[config.mk]
export PLATFORM = ihp-sg13g2
export DESIGN_NAME = serial_subtractor
export DESIGN_NICKNAME = d
export VERILOG_FILES = /design/src/rtl/serial_subtractor.sv
export SDC_FILE = /design/constraint.sdc
export NUM_CORES = 1
export LEC_CHECK = 0
export BUFFER_PORTS_ARGS = -buffer_cell sg13g2_buf_4
export CAP_MARGIN = 20
export CORE_UTILIZATION = 54
export DETAILED_ROUTE_END_ITERATION = 8
export PLACE_DENSITY_LB_ADDON = 0.05
export RECOVER_POWER = 25
export SKIP_LAST_GASP = 1
export SLEW_MARGIN = 25
export SYNTH_ARGS = -nofsm -noshare
export SYNTH_HDL_FRONTEND = slang
export SYNTH_SLANG_ARGS = --single-unit
[constraint.sdc]
create_clock -name clk -period 1.4 [get_ports clk]
set_clock_uncertainty 0.1 [all_clocks]
set_input_delay 0.14 -clock clk [delete_from_list [all_inputs] [get_ports clk]]
set_output_delay 0.14 -clock clk [all_outputs]
set_load 0.1 [all_outputs]
[src/rtl/serial_subtractor.sv]
// Bit-serial subtractor: one difference bit per RUN cycle, LSB first, result registered on DONE.
// Latency WIDTH+1 edges to done; start is only taken in IDLE and never queued.
module serial_subtractor #(
  parameter int WIDTH = 8
) (
  input  logic             clk,
  input  logic             rst_n,
  input  logic             start,
  input  logic [WIDTH-1:0] a,
  input  logic [WIDTH-1:0] b,
  input  logic             bin,
  output logic             ready,
  output logic             done,
  output logic [WIDTH-1:0] diff,
  output logic             bout,
  output logic             ovf
);

  localparam int CW = (WIDTH > 2) ? $clog2(WIDTH) : 1;
  localparam logic [CW-1:0] LAST = CW'(WIDTH - 1);

  typedef enum logic [1:0] {S_IDLE, S_RUN, S_DONE} state_t;

  state_t           r_state;
  state_t           w_next;
  logic [CW-1:0]    r_cnt;
  logic [WIDTH-1:0] r_a;
  logic [WIDTH-1:0] r_b;
  logic             r_br;

  logic w_ai, w_bi, w_d, w_br_nxt, w_last;

  assign w_ai     = r_a[0];
  assign w_bi     = r_b[0];
  assign w_d      = w_ai ^ w_bi ^ r_br;
  assign w_br_nxt = (~w_ai & w_bi) | (~(w_ai ^ w_bi) & r_br);
  assign w_last   = (r_cnt == LAST);

  always_ff @(posedge clk or negedge rst_n) begin
    if (!rst_n) r_state <= S_IDLE;
    else        r_state <= w_next;
  end

  always_comb begin
    w_next = r_state;
    case (r_state)
      S_IDLE:  if (start) w_next = S_RUN;
      S_RUN:   if (w_last) w_next = S_DONE;
      S_DONE:  w_next = S_IDLE;
      default: w_next = S_IDLE;
    endcase
  end

  always_comb begin
    ready = (r_state == S_IDLE);
    done  = (r_state == S_DONE);
  end

  // Difference bits shift into the vacated top of r_a, so after the last bit it holds the result.
  always_ff @(posedge clk or negedge rst_n) begin
    if (!rst_n) begin
      r_cnt <= '0;
      r_a   <= '0;
      r_b   <= '0;
      r_br  <= 1'b0;
      diff  <= '0;
      bout  <= 1'b0;
      ovf   <= 1'b0;
    end else begin
      case (r_state)
        S_IDLE: begin
          if (start) begin
            r_a   <= a;
            r_b   <= b;
            r_br  <= bin;
            r_cnt <= '0;
          end
        end
        S_RUN: begin
          r_a  <= {w_d, r_a[WIDTH-1:1]};
          r_b  <= {1'b0, r_b[WIDTH-1:1]};
          r_br <= w_br_nxt;
          if (w_last) begin
            diff <= {w_d, r_a[WIDTH-1:1]};
            bout <= w_br_nxt;
            ovf  <= r_br ^ w_br_nxt;
          end else begin
            r_cnt <= r_cnt + 1'b1;
          end
        end
        default: ;
      endcase
    end
  end

endmodule

==> results.txt, run 1 <==
final non-filler cell total - 197
final setup vio count - 0
Worst-Margin Slew - 0.4245 ns
port bufs - 31
Layout area overhead - 20.50%
Avg WL per Cell - 24.07 µm
PwrDens - 1276 nW/µm²
Simple-Gate Fraction of Synth Area - 15.41%
Antenna diodes - 0
post-synthesis mux area share - 6.698%
DR pass1 iterations - 4
grt Metal3 use - 10.43%
XOR/XNOR share of the synthesized area - 1.072%
Reg2Reg Setup Slack - 0.18 ns
top-count cell post-synth - dfrbpq_1
RSZ-0062 raised after global routing - no
htree depth - 3
syn_area_per_cell - 18.18 µm²
top cell type's share of synthesized area - 57.87%
Net count, final - 219
R2R Path Start - r_state[0]$_DFFE_PN0P_
CTS tree - built
Die Wd - 105.8 µm
top-level I/O count - 32
worst-path fanout max - 8
Setup Crit Path Kind - reg2reg
Resized Gates After CTS - 0
most frequent cells after synthesis - 32 x dfrbpq_1, 21 x o21ai_1, 19 x a21oi_1, 19 x nand2_1, 13 x and2_1
share of layout cells above drive strength 1 - 16.75%
GPL Wtd Cong - 0.4709
Core ar. - 4801 µm²
Final Hold Viols - 0
tap cell count - 0
Worst Setup End Kind - register
largest family of logic cells by synthesized area - simple AND/OR/NAND/NOR gates
final WL - 4.741 mm
pin count of the biggest net entering global routing - 9
vias - 1125
Seq/Total Area, Yosys - 57.87%
crit path DAT - 1.21 ns
Fin Setup TNS - 0 ns
Hold Path Depth - 3
Tcrit/Tclk final - 87.46%
reg2reg path depth - 6
max-fanout violation count - 0
DP HPWL - 3.669 mm
Worst Min Path Start - a[5]
CTS Buffer Depth - 2
drt drc - 0
final antenna-violating net count - 0
Initial Util - 56.42%
Yosys reg bits - 32
Hold Crit Class - in2reg
Fill cells - 243
placed instance count - 187
Compound-Gate Fraction of Synth Area - 14.67%
main flop type after synthesis - dfrbpq_1
first-pass GRT wire length - 7.776 mm
Peak VDD IR - 7950 µV
Post-Syn Instances - 149
clock sink count - 32
Synth cell types - 22
clock slew at reported path FFs - 0.04 ns
die area - 11200 µm²
Worst slew margin - 83.07%
Metal2 usage - 17.05%
Post-Syn Nets - 169
fin crit period - 1.224 ns
data required time of the critical path - 1.38 ns
iteration-0 DRC count of the detailed router - 74
CTS buffer count - 9
fmax - 0.8167 GHz
Metal4 Use GR - 0%
Hold Crit Endpoint - r_a[5]$_DFFE_PN0P_
Leak - 0.1140 µW
GRT Max-Usage Layer - Metal2
R2R Path End - r_b[2]$_DFFE_PN0P_
DIE HEIGHT - 105.8 µm
total grt overflow - 0
top cells by area, synth - dfrbpq_1 58%, o21ai_1 7.0%, mux2_1 6.7%
status - complete, no violations
vias in the first global route - 1254
fin. max-slew vios - 0
max_cap viols - 0
Core Rows - 18
Warnings, synthesis - 1
Root Buffer - buf_4
Syn Std Cell Area - 2709 µm²
all-layer global routing usage - 6.672%
antenna violations before repair - 0
area leader, netlist - dfrbpq_1
crit path launch type - register
Clock Latency Late Sink - 0.22 ns
post-DR vias/cell - 5.711
==> layer usage <==
metal | wire, µm | up-vias
Metal3 | 2042 | 8
Metal2 | 2658 | 485
Metal4 | 40 | 0
Metal5 | 0 | -
Metal1 | - | 632
==> final cells by class <==
type | count | area (µm²) | share of cell area (%)
inverters | 4 | 21.77 | 0.6670
flip-flops and latches | 32 | 1568 | 48.03
clock buffers | 9 | 130.6 | 4.002
repair buffers | 48 | 518.9 | 15.90
multi-input cells | 104 | 1025 | 31.41
==> what timing repair did <==
| action | CTS | global route |
|---|---|---|
| setup endpoints to repair | 0 | 0 |
| setup buffers | 0 | 0 |
| hold buffers | 0 | 1 |
| hold endpoints to repair | 0 | 2 |
==> placed cells by master, fill, tap and decap left out, types with 2 or more instances in the layout <==
cell type	instances
nand2b_1	2
dfrbpq_1	32
inv_1	4
mux2_1	10
nor2_1	7
nand2_1	19
xnor2_1	2
buf_1	24
and2_1	13
nand4_1	2
buf_4	31
o21ai_1	21
a22oi_1	2
a21oi_1	19
==> where the power goes <==
group	internal, µW	total [µW]	switching [µW]
sequential	1860	2070	214
combinational	573	1650	1080
clock	234	437	203
==> worst max path at each step <==
stage                           startpoint                 end  slack, ns  cells after the start
floorplan           r_state[1]$_DFFE_PN0P_                done       0.25                      2
global placement    r_state[0]$_DFFE_PN0P_  r_b[5]$_DFFE_PN0P_       0.24                      6
detailed placement  r_state[0]$_DFFE_PN0P_  r_b[2]$_DFFE_PN0P_       0.20                      6
CTS                 r_state[0]$_DFFE_PN0P_  r_a[4]$_DFFE_PN0P_       0.19                      6
global route        r_state[0]$_DFFE_PN0P_  r_b[2]$_DFFE_PN0P_       0.08                      6
finish              r_state[0]$_DFFE_PN0P_  r_b[2]$_DFFE_PN0P_       0.18                      6
==> per-stage QoR <==
| step | setup WS [ns] | total power, µW | hold WS, ns | area (µm²) | util [%] |
|---|---|---|---|---|---|
| after global placement | 0.2427 | 3777 | 0.1717 | 3182 | 66.29 |
| after detailed placement | 0.2030 | 3826 | 0.1754 | 3182 | 66.29 |
| after global routing | 0.07718 | 4409 | 0.01004 | 3264 | 67.99 |
| after CTS | 0.1913 | 4267 | 0.01231 | 3313 | 69.01 |
| after floorplan | 0.2550 | 3386 | 0.1370 | 2709 | - |
| final | 0.1756 | 4164 | 0.03036 | 3264 | 67.99 |
==> state kept, by name, summed over array words and instances, names as in the netlist <==
register  flops
r_b           8
diff          8
r_cnt         3
r_a           8
ovf           1
bout          1
r_br          1
r_state       2
==> kinds of logic after synthesis <==
kind of cell,Yosys count
simple gates,49
compound gates,43
flops,32
buf+inv,13
mux,10
xor+xnor,2
==> worst max-delay path, cell delays in order (launching register included) <==
cell and delay (ns):
dfrbpq_1 0.23, buf_1 0.13, o21ai_1 0.13, buf_1 0.19
buf_1 0.18, nand2_1 0.08, o21ai_1 0.05
(Power assumes the default switching activity.)
==> run 2, diff against run 1 <==
- CORE_ASPECT_RATIO: not set -> 1.4
- CORE_UTILIZATION: 54 -> 25
- clock period: 1.4 -> 1.25 ns (I/O delays scaled with it)
==> results.txt, run 2 (synthesized netlist as in run 1, its figures left out) <==
Die Wd - 123.0 µm (was 105.8 µm)
Worst-Margin Slew - 0.4252 ns (was 0.4245 ns)
Avg WL per Cell - 26.53 µm (was 24.07 µm)
Critical path origin - rst_n (was r_state[0]$_DFFE_PN0P_)
crit path launch type - primary input (was register)
final WL - 5.465 mm (was 4.741 mm)
clock slew at reported path FFs - 0.04 ns (about the same)
Pwr Total - 4782 µW (was 4164 µW)
Top Metal Used - Metal4 (unchanged)
Core ar. - 10570 µm² (was 4801 µm²)
placed instance count - 188 (was 187)
fmax - 0.9093 GHz
CP bufs+invs - 4 (was 3)
Net count, final - 228 (was 219)
final non-filler cell total - 206 (was 197)
Worst Min Path Start - b[5] (was a[5])
all-layer global routing usage - 4.334% (was 6.672%)
post-DR vias/cell - 5.631 (was 5.711)
RSZ-0062 raised after global routing - no (unchanged)
Metal2 Routed Length - 3.219 mm (was 2.658 mm)
Layout area overhead - 27.19% (was 20.50%)
Slowest cell on crit path - dlygate4sd3_1 (was dfrbpq_1)
max_cap viols - 0 (unchanged)
Peak VDD IR - 5753 µV (was 7950 µV)
Max stage delay on crit path - 0.34 ns (was 0.23 ns)
DR pass1 iterations - 4 (unchanged)
vias - 1160 (was 1125)
Post-DP Area - 3211 µm² (was 3182 µm²)
DP HPWL - 4.224 mm (was 3.669 mm)
worst-path fanout max - 8 (unchanged)
most frequent CP cell - buf_1 (unchanged)
most frequent cells in the layout - 34 x buf_4, 32 x dfrbpq_1, 21 x o21ai_1 (was 32 x dfrbpq_1, 31 x buf_4, 24 x buf_1)
R2R Path Start - r_state[0]$_DFFE_PN0P_ (unchanged)
Core Rows - 32 (was 18)
Tcrit/Tclk final - 87.98%
Hold Crit Class - in2reg (unchanged)
status - complete, no violations (unchanged)
Post-CTS Setup Inserts - 0 (unchanged)
Worst slew margin - 83.04% (was 83.07%)
total grt overflow - 0 (unchanged)
data required time of the critical path - 1.22 ns (was 1.38 ns)
cell family with most CP delay - buffers and inverters (unchanged)
Design Area, Final - 3446 µm² (was 3264 µm²)
crit path DAT - 1.06 ns (was 1.21 ns)
CTS buffer count - 9 (unchanged)
CTS tree - built (unchanged)
share of layout cells above drive strength 1 - 19.42% (was 16.75%)
GPL Wtd Cong - 0.4670 (was 0.4709)
Final Hold Viols - 0 (unchanged)
die area - 19450 µm² (was 11200 µm²)
Worst Setup End Kind - async pin (was register)
Fin Setup TNS - 0 ns (unchanged)
fin. max-slew vios - 0 (unchanged)
antenna violations before repair - 0 (unchanged)
port bufs - 31 (unchanged)
final antenna-violating net count - 0 (unchanged)
iteration-0 DRC count of the detailed router - 59 (was 74)
drt drc - 0 (unchanged)
vias in the first global route - 1264 (was 1254)
DIE HEIGHT - 158.2 µm (was 105.8 µm)
pin count of the biggest net entering global routing - 9 (unchanged)
max-fanout violation count - 0 (unchanged)
Setup Crit Path Kind - in2async (was reg2reg)
Leak - 0.4642 µW (was 0.1140 µW)
final setup vio count - 0 (unchanged)
first-pass GRT wire length - 8.676 mm (was 7.776 mm)
top-level I/O count - 32 (unchanged)
htree depth - 3 (unchanged)
Root Buffer - buf_4 (unchanged)
Antenna diodes - 0 (unchanged)
Largest regs - diff x8, r_a x8, r_b x8 (unchanged)
tap cell count - 0 (unchanged)
Initial Util - 25.64% (was 56.42%)
Clock Latency Late Sink - 0.22 ns (about the same)
CTS Buffer Depth - 2 (unchanged)
clock sink count - 32 (unchanged)
most common cell after layout, fill and taps aside - buf_4 (was dfrbpq_1)
Metal4 routed WL - 12 µm (was 40 µm)
PwrDens - 1388 nW/µm² (was 1276 nW/µm²)
CP cell instances - dlygate4sd3_1 -> buf_1 -> buf_1 -> buf_2 (was buf_1 -> o21ai_1 -> buf_1 -> buf_1 -> nand2_1 -> o21ai_1)
fin crit period - 1.100 ns
DR WL Metal3 - 2.233 mm (was 2.042 mm)
run 2: changes by cell type in the layout (fill, tap and decap cells not counted):
| cell | delta |
|---|---|
| buf_4 | +3 |
| dlygate4sd3_1 | +8 |
| buf_8 | +1 |
| buf_1 | -6 |
| buf_2 | +3 |
run 2: timing repair:
action	CTS	global route
hold buffers	6	3
resized for setup	0	1
endpoints found under the hold margin	7	3
endpoints found under the setup margin	0	3
run 2: cell type report:
type                       instances  area [µm²]
clock buffer                       9       130.6
fill                             700        7122
inverter                           4       21.77
multi-input combinational        104        1025
sequential                        32        1568
timing repair buffer              57       700.4
run 2: power by group:
| part | switching [µW] | internal (µW) |
|---|---|---|
| registers | 234 | 2080 |
| clock network | 244 | 263 |
| logic | 1240 | 718 |
| total | 1720 | 3060 |
run 2: metal layers:
metal   up-vias  GRT usage, %
Metal1      646             -
Metal2      509         11.90
Metal3        5         6.307
Metal4        0             0
Metal5        -             0
run 2: metrics by stage:
step | hold WS (ns) | util (%) | worst slack, ns
2_1_floorplan | 0.1220 | - | 0.1200
3_3_place_gp | 0.1752 | 30.39 | 0.1187
3_5_place_dp | 0.1797 | 30.39 | 0.1136
4_1_cts | 0.0003694 | 32.55 | 0.09221
5_1_grt | 0.001878 | 32.61 | 0.01947
6_report | 0.01046 | 32.61 | 0.1503
run 2: worst paths after layout:
path / to / slack [ns] / cells past startpoint
setup / recovery: diff[2]$_DFFE_PN0P_ / 0.15 / 4
hold / removal: r_b[5]$_DFFE_PN0P_ / 0.01 / 3
setup reg to reg: diff[7]$_DFFE_PN0P_ / 0.15 / 4
hold reg to reg: r_b[2]$_DFFE_PN0P_ / 0.19 / 2
max in group clk: diff[7]$_DFFE_PN0P_ / 0.15 / 4
min in group asynchronous: r_b[1]$_DFFE_PN0P_ / 0.40 / 2
run 2: tightest hold or removal path: cells and delay by family:
family,cells,cell delay [ns]
compound gates,2,0.12
buf+inv,1,0.06
==> run 3, diff against run 2 <==
--- a/constraint.sdc
+++ b/constraint.sdc
@@ -3,3 +3,3 @@
 set_input_delay 0.125 -clock clk [delete_from_list [all_inputs] [get_ports clk]]
 set_output_delay 0.125 -clock clk [all_outputs]
-set_load 0.1 [all_outputs]
+set_load 0.005 [all_outputs]
==> results.txt, run 3 (synthesized netlist as in run 1, its figures left out) <==
most common cell after layout, fill and taps aside - dfrbpq_1 (was buf_4)
Avg WL per Cell - 26.52 µm (was 26.53 µm)
max_cap viols - 0 (unchanged)
htree depth - 3 (unchanged)
sw frac - 26.85% (was 35.96%)
Worst Setup EP - diff[2]$_DFFE_PN0P_ (unchanged)
post-DR vias/cell - 5.660 (was 5.631)
Layout area overhead - 28.53% (was 27.19%)
Reg2Reg Setup Slack - 0.15 ns (about the same)
GPL Wtd Cong - 0.4670 (unchanged)
vias in the first global route - 1264 (unchanged)
CTS Buffer Depth - 2 (unchanged)
crit path DAT - 1.07 ns (was 1.06 ns)
most frequent cells in the layout - 32 x dfrbpq_1, 29 x buf_4, 21 x o21ai_1 (was 34 x buf_4, 32 x dfrbpq_1, 21 x o21ai_1)
Antenna diodes - 0 (unchanged)
CP bufs+invs - 4 (unchanged)
placed instance count - 188 (unchanged)
Slowest cell on crit path - dlygate4sd3_1 (unchanged)
Comb pwr share - 33.1% (was 41.0%)
first-pass GRT wire length - 8.676 mm (unchanged)
all-layer global routing usage - 4.334% (unchanged)
Fin Setup TNS - 0 ns (unchanged)
total grt overflow - 0 (unchanged)
vias - 1166 (was 1160)
final setup vio count - 0 (unchanged)
reg2reg path depth - 4 (unchanged)
Critical path origin - rst_n (unchanged)
pin count of the biggest net entering global routing - 9 (unchanged)
R2R Path End - diff[7]$_DFFE_PN0P_ (unchanged)
Setup Crit Path Kind - in2async (unchanged)
port bufs - 31 (unchanged)
cell family with most CP delay - buffers and inverters (unchanged)
Clock Latency Late Sink - 0.22 ns (about the same)
Final Util - 32.95% (was 32.61%)
die area - 19450 µm² (unchanged)
Largest regs - diff x8, r_a x8, r_b x8 (unchanged)
Core ar. - 10570 µm² (unchanged)
clock sink count - 32 (unchanged)
Pwr Total - 4203 µW (was 4782 µW)
PwrDens - 1207 nW/µm² (was 1388 nW/µm²)
DR pass1 iterations - 4 (unchanged)
Initial Util - 25.64% (unchanged)
CTS tree - built (unchanged)
CTS buffer count - 9 (unchanged)
Metal4 routed WL - 12 µm (unchanged)
most frequent CP cell - buf_1 (unchanged)
crit path launch type - primary input (unchanged)
fmax - 0.9096 GHz (was 0.9093 GHz)
share of total power in the clock network - 12.1% (was 10.6%)
Leak - 0.4618 µW (was 0.4642 µW)
Core Rows - 32 (unchanged)
CP cell instances - dlygate4sd3_1 -> buf_1 -> buf_1 -> buf_2 (unchanged)
Post-CTS Setup Inserts - 0 (unchanged)
share of layout cells above drive strength 1 - 16.99% (was 19.42%)
drt drc - 0 (unchanged)
fin crit period - 1.099 ns (was 1.100 ns)
Hold WS - 0.01050 ns (was 0.01046 ns)
R2R Path Start - r_state[0]$_DFFE_PN0P_ (unchanged)
DR WL Metal3 - 2.222 mm (was 2.233 mm)
RSZ-0062 raised after global routing - no (unchanged)
Metal2 Routed Length - 3.230 mm (was 3.219 mm)
Max stage delay on crit path - 0.34 ns (about the same)
Reg power frac - 54.8% (was 48.4%)
Die Wd - 123.0 µm (unchanged)
tap cell count - 0 (unchanged)
final non-filler cell total - 206 (unchanged)
switching pwr - 1129 µW (was 1719 µW)
Root Buffer - buf_4 (unchanged)
top-level I/O count - 32 (unchanged)
antenna violations before repair - 0 (unchanged)
Tcrit/Tclk final - 87.95% (was 87.98%)
worst-path fanout max - 8 (unchanged)
Stages on worst setup path - 4 (unchanged)
data required time of the critical path - 1.22 ns (about the same)
Worst-Margin Slew - 0.2404 ns (was 0.4252 ns)
Final Hold Viols - 0 (unchanged)
Peak VDD IR - 5754 µV (was 5753 µV)
max-fanout violation count - 0 (unchanged)
Hold Crit Class - in2reg (unchanged)
final antenna-violating net count - 0 (unchanged)
Net count, final - 228 (unchanged)
DP HPWL - 4.224 mm (unchanged)
iteration-0 DRC count of the detailed router - 56 (was 59)
DIE HEIGHT - 158.2 µm (unchanged)
Int Pwr - 3074 µW (was 3062 µW)
clock slew at reported path FFs - 0.04 ns (about the same)
Worst Min Path Start - b[5] (unchanged)
status - complete, no violations (unchanged)
Worst Setup End Kind - async pin (unchanged)
fin. max-slew vios - 0 (unchanged)
Worst slew margin - 90.41% (was 83.04%)
final WL - 5.464 mm (was 5.465 mm)
## run 3: through the flow
stage	cell area, µm²	setup WS, ns
floorplan	2709	0.2641
global placement	3211	0.1187
detailed placement	3211	0.1136
CTS	3440	0.09221
global route	3482	0.01947
finish	3482	0.1506
## run 3: power groups by stage
stage	registers (µW)	clock network, µW	logic [µW]
3_3_place_gp	2340	0	1420
2_1_floorplan	2260	0	949
4_1_cts	2330	528	1440
3_5_place_dp	2340	0	1430
5_1_grt	2370	583	1580
6_report	2300	507	1390
## run 3: how the worst min path moves through the flow
| stage | to | slack [ns] | cells past startpoint |
|---|---|---|---|
| 3_5_place_dp | r_b[1]$_DFFE_PN0P_ | 0.18 | 2 |
| 6_report | r_b[5]$_DFFE_PN0P_ | 0.01 | 3 |
| 2_1_floorplan | bout$_DFFE_PN0P_ | 0.12 | 0 |
| 4_1_cts | r_b[1]$_DFFE_PN0P_ | 0.0004 | 3 |
| 3_3_place_gp | r_b[1]$_DFFE_PN0P_ | 0.18 | 2 |
| 5_1_grt | r_b[5]$_DFFE_PN0P_ | 0.002 | 3 |
## run 3: timing repair
action | 4_1_cts | 5_1_grt
endpoints found under the setup margin | 0 | 3
endpoints found under the hold margin | 7 | 3
resized for setup | 0 | 1
hold buffers | 6 | 3
## run 3: area by class of cell
| cell class | instances | area, µm² |
|---|---|---|
| Fill cell | 696 | 7085 |
| Timing Repair Buffer | 57 | 736.6 |
| Clock buffer | 9 | 130.6 |
| Multi-Input combinational cell | 104 | 1025 |
| Inverter | 4 | 21.77 |
| Sequential cell | 32 | 1568 |
## run 3: worst register-to-register path: cells and delay by family, from the launching register on
kind / cells / stage delay, ns
buffers and inverters: 1 / 0.12
DFF: 1 / 0.23
and+or+nand+nor: 2 / 0.39
muxes: 1 / 0.15
## run 3: per-layer routing
| metal | global-route usage, % | up-vias | share of wire (%) |
|---|---|---|---|
| Metal3 | 6.307 | 5 | 41 |
| Metal5 | 0 | - | 0 |
| Metal4 | 0 | 0 | 0.22 |
| Metal2 | 11.90 | 514 | 59 |
| Metal1 | - | 647 | - |
